<file path="config.mk">
export PLATFORM = ihp-sg13g2
export DESIGN_NAME = mem_port_arb32
export DESIGN_NICKNAME = d
export VERILOG_FILES = /design/src/rtl/mem_port_arb32.sv
export SDC_FILE = /design/constraint.sdc
export NUM_CORES = 1
export LEC_CHECK = 0
export ABC_AREA = 1
export BUFFER_PORTS_ARGS = -buffer_cell sg13g2_buf_2
export CAP_MARGIN = 20
export CORE_MARGIN = 24
export CORE_UTILIZATION = 35
export CTS_BUF_LIST = sg13g2_buf_8 sg13g2_buf_16
export CTS_CLUSTER_SIZE = 7
export DETAILED_ROUTE_END_ITERATION = 10
export PLACE_DENSITY = 0.9
export SETUP_SLACK_MARGIN = 0.3
export SYNTH_ARGS = -nofsm -noshare
export SYNTH_HDL_FRONTEND = slang
export SYNTH_SLANG_ARGS = --single-unit
</file>
<file path="constraint.sdc">
create_clock -name clk_i -period 1.7 [get_ports clk_i]
set_input_delay 0.255 -clock clk_i [delete_from_list [all_inputs] [get_ports clk_i]]
set_output_delay 0.255 -clock clk_i [all_outputs]
set_load 0.01 [all_outputs]
</file>
<file path="src/rtl/mem_port_arb32.sv">
// rtl/mem_port_arb32.sv - two-to-one I/D memory port arbiter with in-order response routing
// D has priority; I is forced through after C_STARVE_LIMIT consecutive D grants while it waits.
module mem_port_arb32 #(
  parameter int C_OSTD_DEPTH_X = 1,
  parameter int C_STARVE_LIMIT = 4
) (
  input  logic        clk_i,
  input  logic        resetb_i,
  input  logic        clk_en_i,
  input  logic        i_reqvalid_i,
  output logic        i_reqready_o,
  input  logic [1:0]  i_reqhpl_i,
  input  logic [31:0] i_reqaddr_i,
  output logic        i_rspvalid_o,
  input  logic        i_rspready_i,
  output logic        i_rsprerr_o,
  output logic [31:0] i_rspdata_o,
  input  logic        d_reqvalid_i,
  output logic        d_reqready_o,
  input  logic [1:0]  d_reqhpl_i,
  input  logic [31:0] d_reqaddr_i,
  input  logic        d_reqwr_i,
  input  logic [3:0]  d_reqbe_i,
  input  logic [31:0] d_reqwdata_i,
  output logic        d_rspvalid_o,
  input  logic        d_rspready_i,
  output logic        d_rsprerr_o,
  output logic [31:0] d_rspdata_o,
  output logic        m_reqvalid_o,
  input  logic        m_reqready_i,
  output logic [1:0]  m_reqhpl_o,
  output logic [31:0] m_reqaddr_o,
  output logic        m_reqwr_o,
  output logic [3:0]  m_reqbe_o,
  output logic [31:0] m_reqwdata_o,
  input  logic        m_rspvalid_i,
  output logic        m_rspready_o,
  input  logic        m_rsprerr_i,
  input  logic [31:0] m_rspdata_i
);

  localparam int DEPTH = 2 ** C_OSTD_DEPTH_X;
  localparam int CW    = C_OSTD_DEPTH_X + 1;
  localparam int PW    = C_OSTD_DEPTH_X;
  localparam logic [CW-1:0] FULL_CNT   = CW'(DEPTH);
  localparam logic [3:0]    STARVE_LIM = 4'(C_STARVE_LIMIT);
  localparam logic          TAG_I      = 1'b0;

  typedef enum logic [1:0] {ARB, HOLD_I, HOLD_D} state_t;

  state_t          state_q, state_d;
  logic [CW-1:0]   ostd_q;
  logic [3:0]      starve_q;
  logic [DEPTH-1:0] tag_q;
  logic [PW-1:0]   wr_ptr_q, rd_ptr_q;
  logic            full, empty, head;
  logic            arb_i, arb_d, sel_i, sel_d;
  logic            accept, rsp_hs;

  assign arb_i = i_reqvalid_i & (~d_reqvalid_i | (starve_q >= STARVE_LIM));
  assign arb_d = d_reqvalid_i & ~arb_i;

  // A held grant survives only while its requester keeps valid high.
  always_comb begin
    sel_i = arb_i;
    sel_d = arb_d;
    if (state_q == HOLD_I && i_reqvalid_i) begin
      sel_i = 1'b1;
      sel_d = 1'b0;
    end else if (state_q == HOLD_D && d_reqvalid_i) begin
      sel_i = 1'b0;
      sel_d = 1'b1;
    end
  end

  always_comb begin
    state_d = ARB;
    if (accept)     state_d = ARB;
    else if (sel_i) state_d = HOLD_I;
    else if (sel_d) state_d = HOLD_D;
  end

  assign full  = (ostd_q == FULL_CNT);
  assign empty = (ostd_q == '0);
  assign head  = tag_q[rd_ptr_q];

  assign m_reqvalid_o = (sel_i | sel_d) & ~full;
  assign i_reqready_o = m_reqready_i & ~full & sel_i;
  assign d_reqready_o = m_reqready_i & ~full & sel_d;
  assign accept       = m_reqvalid_o & m_reqready_i;

  assign m_reqhpl_o   = sel_i ? i_reqhpl_i  : d_reqhpl_i;
  assign m_reqaddr_o  = sel_i ? i_reqaddr_i : d_reqaddr_i;
  assign m_reqwr_o    = sel_i ? 1'b0        : d_reqwr_i;
  assign m_reqbe_o    = sel_i ? 4'hF        : d_reqbe_i;
  assign m_reqwdata_o = sel_i ? 32'h0       : d_reqwdata_i;

  assign i_rspvalid_o = m_rspvalid_i & ~empty & (head == TAG_I);
  assign d_rspvalid_o = m_rspvalid_i & ~empty & (head != TAG_I);
  assign m_rspready_o = ~empty & ((head == TAG_I) ? i_rspready_i : d_rspready_i);
  assign rsp_hs       = m_rspvalid_i & m_rspready_o;

  assign i_rsprerr_o  = m_rsprerr_i;
  assign d_rsprerr_o  = m_rsprerr_i;
  assign i_rspdata_o  = m_rspdata_i;
  assign d_rspdata_o  = m_rspdata_i;

  always_ff @(posedge clk_i or negedge resetb_i) begin
    if (!resetb_i) begin
      state_q  <= ARB;
      ostd_q   <= '0;
      starve_q <= '0;
      tag_q    <= '0;
      wr_ptr_q <= '0;
      rd_ptr_q <= '0;
    end else if (clk_en_i) begin
      state_q <= state_d;
      if (accept) begin
        tag_q[wr_ptr_q] <= sel_d;
        wr_ptr_q        <= wr_ptr_q + 1'b1;
      end
      if (rsp_hs) rd_ptr_q <= rd_ptr_q + 1'b1;
      if (accept && !rsp_hs)      ostd_q <= ostd_q + 1'b1;
      else if (!accept && rsp_hs) ostd_q <= ostd_q - 1'b1;
      if (!i_reqvalid_i || (accept && sel_i))
        starve_q <= '0;
      else if (accept && sel_d && starve_q != 4'hF)
        starve_q <= starve_q + 1'b1;
    end
  end

endmodule

</file>
==> results of run 1 <==
## final cells by class
type                    count  area [sq um]  share of cell area (%)
repair buffers            207          1890                    44.1
clock buffers               3          70.8                    1.65
flip-flops and latches     12           588                    13.7
multi-input cells         142          1620                    37.9
inverters                  18           109                    2.54
## layer usage
layer	vias up	track usage [%]	share of wire, %
Metal2	837	15.5	43
Metal1	995	-	-
Metal5	-	0	0.079
Metal4	4	0.380	1.8
Metal3	57	14.4	55
## flip-flops by register name, indices dropped and copies added (netlist names)
| name | flops |
|---|---|
| starve_q | 4 |
| ostd_q | 2 |
| state_q | 2 |
| tag_q | 2 |
| rd_ptr_q | 1 |
| wr_ptr_q | 1 |
## where the power goes
group / switching [mW] / internal, mW / total (mW)
sequential: 0.0542 / 0.507 / 0.562
clock: 0.0656 / 0.130 / 0.196
combinational: 0.320 / 0.367 / 0.687
total: 0.439 / 1.00 / 1.44
## critical path: stages, from the launching register on
cell	delay, ps
dfrbpq_1	180
inv_1	50
a21oi_1	90
nand2_2	70
nand2_2	60
buf_1	220
mux2_1	220
buf_2	90
## how the worst max path moves through the flow
stage          slack (ps)  depth (start not counted)              end
6_report              330                          7   m_reqaddr_o[6]
2_1_floorplan         600                          6  m_reqaddr_o[10]
4_1_cts               320                          9  m_reqaddr_o[19]
3_5_place_dp          230                          9  m_reqaddr_o[19]
3_3_place_gp          290                          9  m_reqaddr_o[17]
5_1_grt               240                         10        m_reqwr_o
## cell families after synthesis
logic type | share of synthesized area, %
buffers and inverters | 23.9
AND/OR/NAND/NOR | 26.0
multiplexers | 22.5
flip-flops | 20.2
AO/OA/AOI/OAI | 3.31
XOR/XNOR | 4.00
## through the flow
step / worst slack [ps] / std cells / util (%) / cell area, sq um
2_1_floorplan: 603 / 246 / - / 2900
3_3_place_gp: 295 / 376 / 52.6 / 4150
3_5_place_dp: 232 / 376 / 52.6 / 4150
4_1_cts: 324 / 382 / 54.0 / 4260
5_1_grt: 243 / 382 / 54.2 / 4280
6_report: 334 / 382 / 54.2 / 4280
## synthesized netlist by cell type (2+ instances only)
cell,count,share of area [%]
nor2_1,10,2.5
nor2b_1,34,11
xnor2_1,8,4.0
buf_8,2,1.6
o21ai_1,4,1.2
inv_2,6,1.5
inv_1,12,2.2
nand2b_1,4,1.2
nand2_2,8,3.0
a21oi_1,4,1.2
buf_1,66,16
mux2_1,36,22
buf_2,5,1.6
dfrbpq_1,12,20
nand2_1,22,5.5
nand3_1,8,2.5
## layout by cell type, fill, tap and decap left out, types with 10 or more instances in the layout
master / n
buf_2: 192
mux2_1: 36
nor2b_1: 34
nand2_1: 22
inv_1: 12
dfrbpq_1: 12
buf_1: 11
nor2_1: 10
## repair_timing
item | CTS | global route
pin swaps | 0 | 0
setup buffers | 3 | 0
setup endpoints to repair | 29 | 36
hold buffers | 0 | 0
gates resized for setup | 5 | 3
==> reports/metrics.yaml, run 1 <==
final_layout:
  area_growth_pct: 47.3
  diodes: 0
  n_fill_cell: 459
  final_nets: 531
  layout-drive-gt1-share_pct: 55.8
logic_synthesis:
  syn_area_per_cell_sq_um: 11.8
  syn_inst: 246
  synth.cell_area_sq_um: 2900
  synth-seq-area-share_pct: 20.2
  postSynthRegisterBits: 12
  ys.warnings.count: 1
  syn_nets: 393
  synth.distinct_cells: 21
  ys.flop_type: "dfrbpq_1"
detailed_routing:
  metal2_length_mm: 4.91
  metal4_length_microns: 208
  drt_wl_total_mm: 11.4
  drc: 0
  postRouteAntennaNets: 0
  routedWlPerCell_microns: 29.9
  drt_first_pass_iters: 4
  wl_metal3_mm: 6.27
  drt_iter0_drc: 85
  dr_total_vias: 1893
  avgViaCountPerCell: 4.96
floorplan:
  die_h_microns: 139
  die_w_microns: 139
  ios: 290
  core_sq_um: 7890
  initial_core_util_pct: 36.8
  die_area_sq_um: 19300
  rows: 23
  taps: 0
grt:
  grt_max_degree: 9
  grt_usage_pct: 7.54
  grt_antenna_before_repair: 0
  grt_pass1_vias: 1965
  grt_overflow: 0
  grt_pass1_wl_mm: 15.5
sta:
  final-max-slew-violation-count: 0
  slew_headroom_pct: 91.1
  setup_violations: 0
  worstMarginPinSlew_ps: 222
  hold_violations: 0
  min_period_over_period_pct: 80.4
  fmax_ghz: 0.732
  whs_ps: 296
  tns_ps: 0
  finalCriticalPeriod_ps: 1370
  grt_setup_unrepaired: "true"
  final.setup_skew_ps: 1.41
  drv_fanout: 0
worst_setup_path:
  r2r_start: "ostd_q[0]"
  rr_worst_depth: 8
  crit_start: "state_q[1]"
  crit_type: "reg -> out"
  arrival_ps: 1110
  critPathCaptureType: "output port"
  r2r-end: "starve_q[1]"
  critPathMaxFanout: 8
  start_kind: "register"
  cp_data_required_time_ps: 1440
  r2r_setup_slack_ps: 670
clocking:
  path_clk_slew_ps: 30
  cts.path.max_buffers: 2
  cts_tree: "done"
  cts_buffers: 3
  clock_latency_ps: 130
  h-tree-depth: 1
  cts_root_buffer: "buf_8"
  cts.sinks: 12
worst_hold_path:
  holdPathStages: 1
  hold-path-endpoint: "wr_ptr_q"
  hp-start: "wr_ptr_q"
  worstHoldPathType: "reg -> reg"
power_and_ir_drop:
  p_per_area_nw_per_um2: 337
  power_leakage_nw: 261
  vdd_drop_max_uv: 3410
  total_power_mw: 1.44
placement:
  portBuffers: 190
  gp_congestion: 0.657
  dp_hpwl_mm: 10.5
run:
  maxCapViolations: 0
run_status:
  status: "complete, no violations"
Note: power is estimated with default switching activity, not from simulation.
==> run 2: changes to the inputs <==
- CORE_UTILIZATION: 35 -> 32
- PLACE_DENSITY: 0.9 -> 0.83
- clock period: 1.7 -> 1.3 ns (I/O delays scaled with it)
==> run 2 against run 1 <==
Final cell count increased by 6.8%. Worst setup slack got worse by 250 ps. First-iteration DRC count rose by 34%. Largest power group unchanged. Cell area rose by 19%. Critical endpoint is now starve_q[3]. Wire length up 8.1%. Register-to-register slack worse by 580 ps. Clock power is 32% higher.
==> reports/metrics.yaml, run 2 (synthesized netlist as in run 1, its figures left out) <==
grt:
  grt_usage_pct: 7.17
  grt_pass1_wl_mm: 15.6
  grt_max_degree: 9
  grt_pass1_vias: 1978
  grt_antenna_before_repair: 0
  grt_overflow: 0
power_and_ir_drop:
  p_per_area_nw_per_um2: 427
  vdd_drop_max_uv: 2550
  power_leakage_nw: 277
sta:
  hold_violations: 0
  grt_setup_unrepaired: "true"
  min_period_over_period_pct: 93.4
  drv_fanout: 0
  final.setup_skew_ps: 0.578
  slew_headroom_pct: 93.7
  finalCriticalPeriod_ps: 1210
  setup_violations: 0
  worstMarginPinSlew_ps: 159
  fmax_ghz: 0.824
  final-max-slew-violation-count: 0
worst_setup_path:
  crit_type: "reg -> reg"
  critPathCaptureType: "register"
  cp_data_required_time_ps: 1310
  critPathMaxStageDelay_ps: 180
  crit_buf_inv: 7
  cp_cell_sequence: "inv_2, buf_1, buf_1, buf_1, buf_1, buf_1, buf_2, nor2_2, nand2_1, nand4_1, nand2_2, nand2_2, nand2_2, nand2_2"
  arrival_ps: 1230
  start_kind: "register"
  path_common_cell: "buf_1"
  crit_slowest_cell: "dfrbpq_2"
  critPathMaxFanout: 5
  cpLargestDelayFamily: "simple AND/OR/NAND/NOR gates"
placement:
  gp_congestion: 0.636
  dp_hpwl_mm: 10.4
  place_area_sq_um: 4210
  portBuffers: 190
  dp.cells: 378
detailed_routing:
  drt_iter0_drc: 114
  routedWlPerCell_microns: 30.2
  dr_total_vias: 1970
  drt_first_pass_iters: 4
  drc: 0
  postRouteAntennaNets: 0
  avgViaCountPerCell: 4.83
  drt_wl_total_mm: 12.3
final_layout:
  largest_reg_flops: 4
  diodes: 0
  layout.cells.non_filler: 408
  largest_register: "starve_q"
  final_nets: 557
  final_common_cell: "buf_2"
  most-common-layout-cells: "buf_2 (192), mux2_1 (36), buf_1 (24)"
  layout-drive-gt1-share_pct: 65.0
  final_area_sq_um: 5110
  area_growth_pct: 76.0
  n_fill_cell: 447
clocking:
  cts.path.max_buffers: 2
  cts.sinks: 12
  cts_buffers: 3
  h-tree-depth: 1
  cts_root_buffer: "buf_8"
  path_clk_slew_ps: 30
  clock_latency_ps: 130
  cts_tree: "done"
floorplan:
  die_h_microns: 143
  rows: 24
  die_area_sq_um: 20500
  initial_core_util_pct: 33.7
  core_sq_um: 8620
  die_w_microns: 143
  taps: 0
  ios: 290
worst_hold_path:
  worstHoldPathType: "reg -> reg"
run_status:
  status: "complete, no violations"
run:
  maxCapViolations: 0
-- run 2: cell types whose count changed in the layout (fill, tap and decap cells not counted), moves of 10 or more --
cell	before	now
nor2b_1	34	20
nor2b_2	0	14
buf_1	11	24
buf_16	0	11
nand2_1	22	12
nand2_2	8	18
-- run 2: power breakdown --
part	internal, mW	switching [mW]
Sequential	0.672	0.0745
Combinational	0.672	0.504
Clock	0.170	0.0874
-- run 2: tightest hold or removal path, cell delays in order (launching register included) --
cell	delay, ps
dfrbpq_2	180
nand2_1	40
nand2_1	40
-- run 2: stage by stage --
step	TNS (ps)	utilization (%)	power (mW)	setup WS (ps)	hold slack, ps
after floorplan	0	-	1.30	323	271
after global placement	0	48.9	1.62	97.0	289
after detailed placement	0	48.9	1.64	52.4	292
after CTS	0	55.8	2.07	109	301
after global routing	-19.8	59.3	2.31	-16.0	322
final	0	59.3	2.18	85.9	302
-- run 2: what timing repair did --
item	in CTS	in global routing
gates resized for setup	50	33
setup buffers	19	8
setup endpoints to repair	82	84
hold buffers	0	0
pin swaps	6	6
cloned	0	0
-- run 2: path summary, 6_finish.rpt --
path / from / end / slack, ps / cells past startpoint
setup / recovery: starve_q[2] / starve_q[3] / 90 / 14
hold / removal: starve_q[2] / starve_q[2] / 300 / 2
setup reg to reg: starve_q[2] / starve_q[3] / 90 / 14
hold reg to reg: starve_q[2] / starve_q[2] / 300 / 2
max in group asynchronous: resetb_i / starve_q[2] / 780 / 2
min in group asynchronous: resetb_i / tag_q[1] / 320 / 1
-- run 2: final cells by class --
cell class,count,area [sq um],share of cell area [%]
repair buffers,233,2560,50.0
multi-input cells,142,1740,34.1
flip-flops and latches,12,599,11.7
inverters,18,143,2.80
clock buffers,3,70.8,1.38
-- run 2: routing by layer --
layer,wire length (microns),GRT usage [%],vias up
Metal5,0,0,-
Metal4,225,0.160,0
Metal3,6960,14.0,45
Metal2,5140,14.6,879
Metal1,-,-,1046
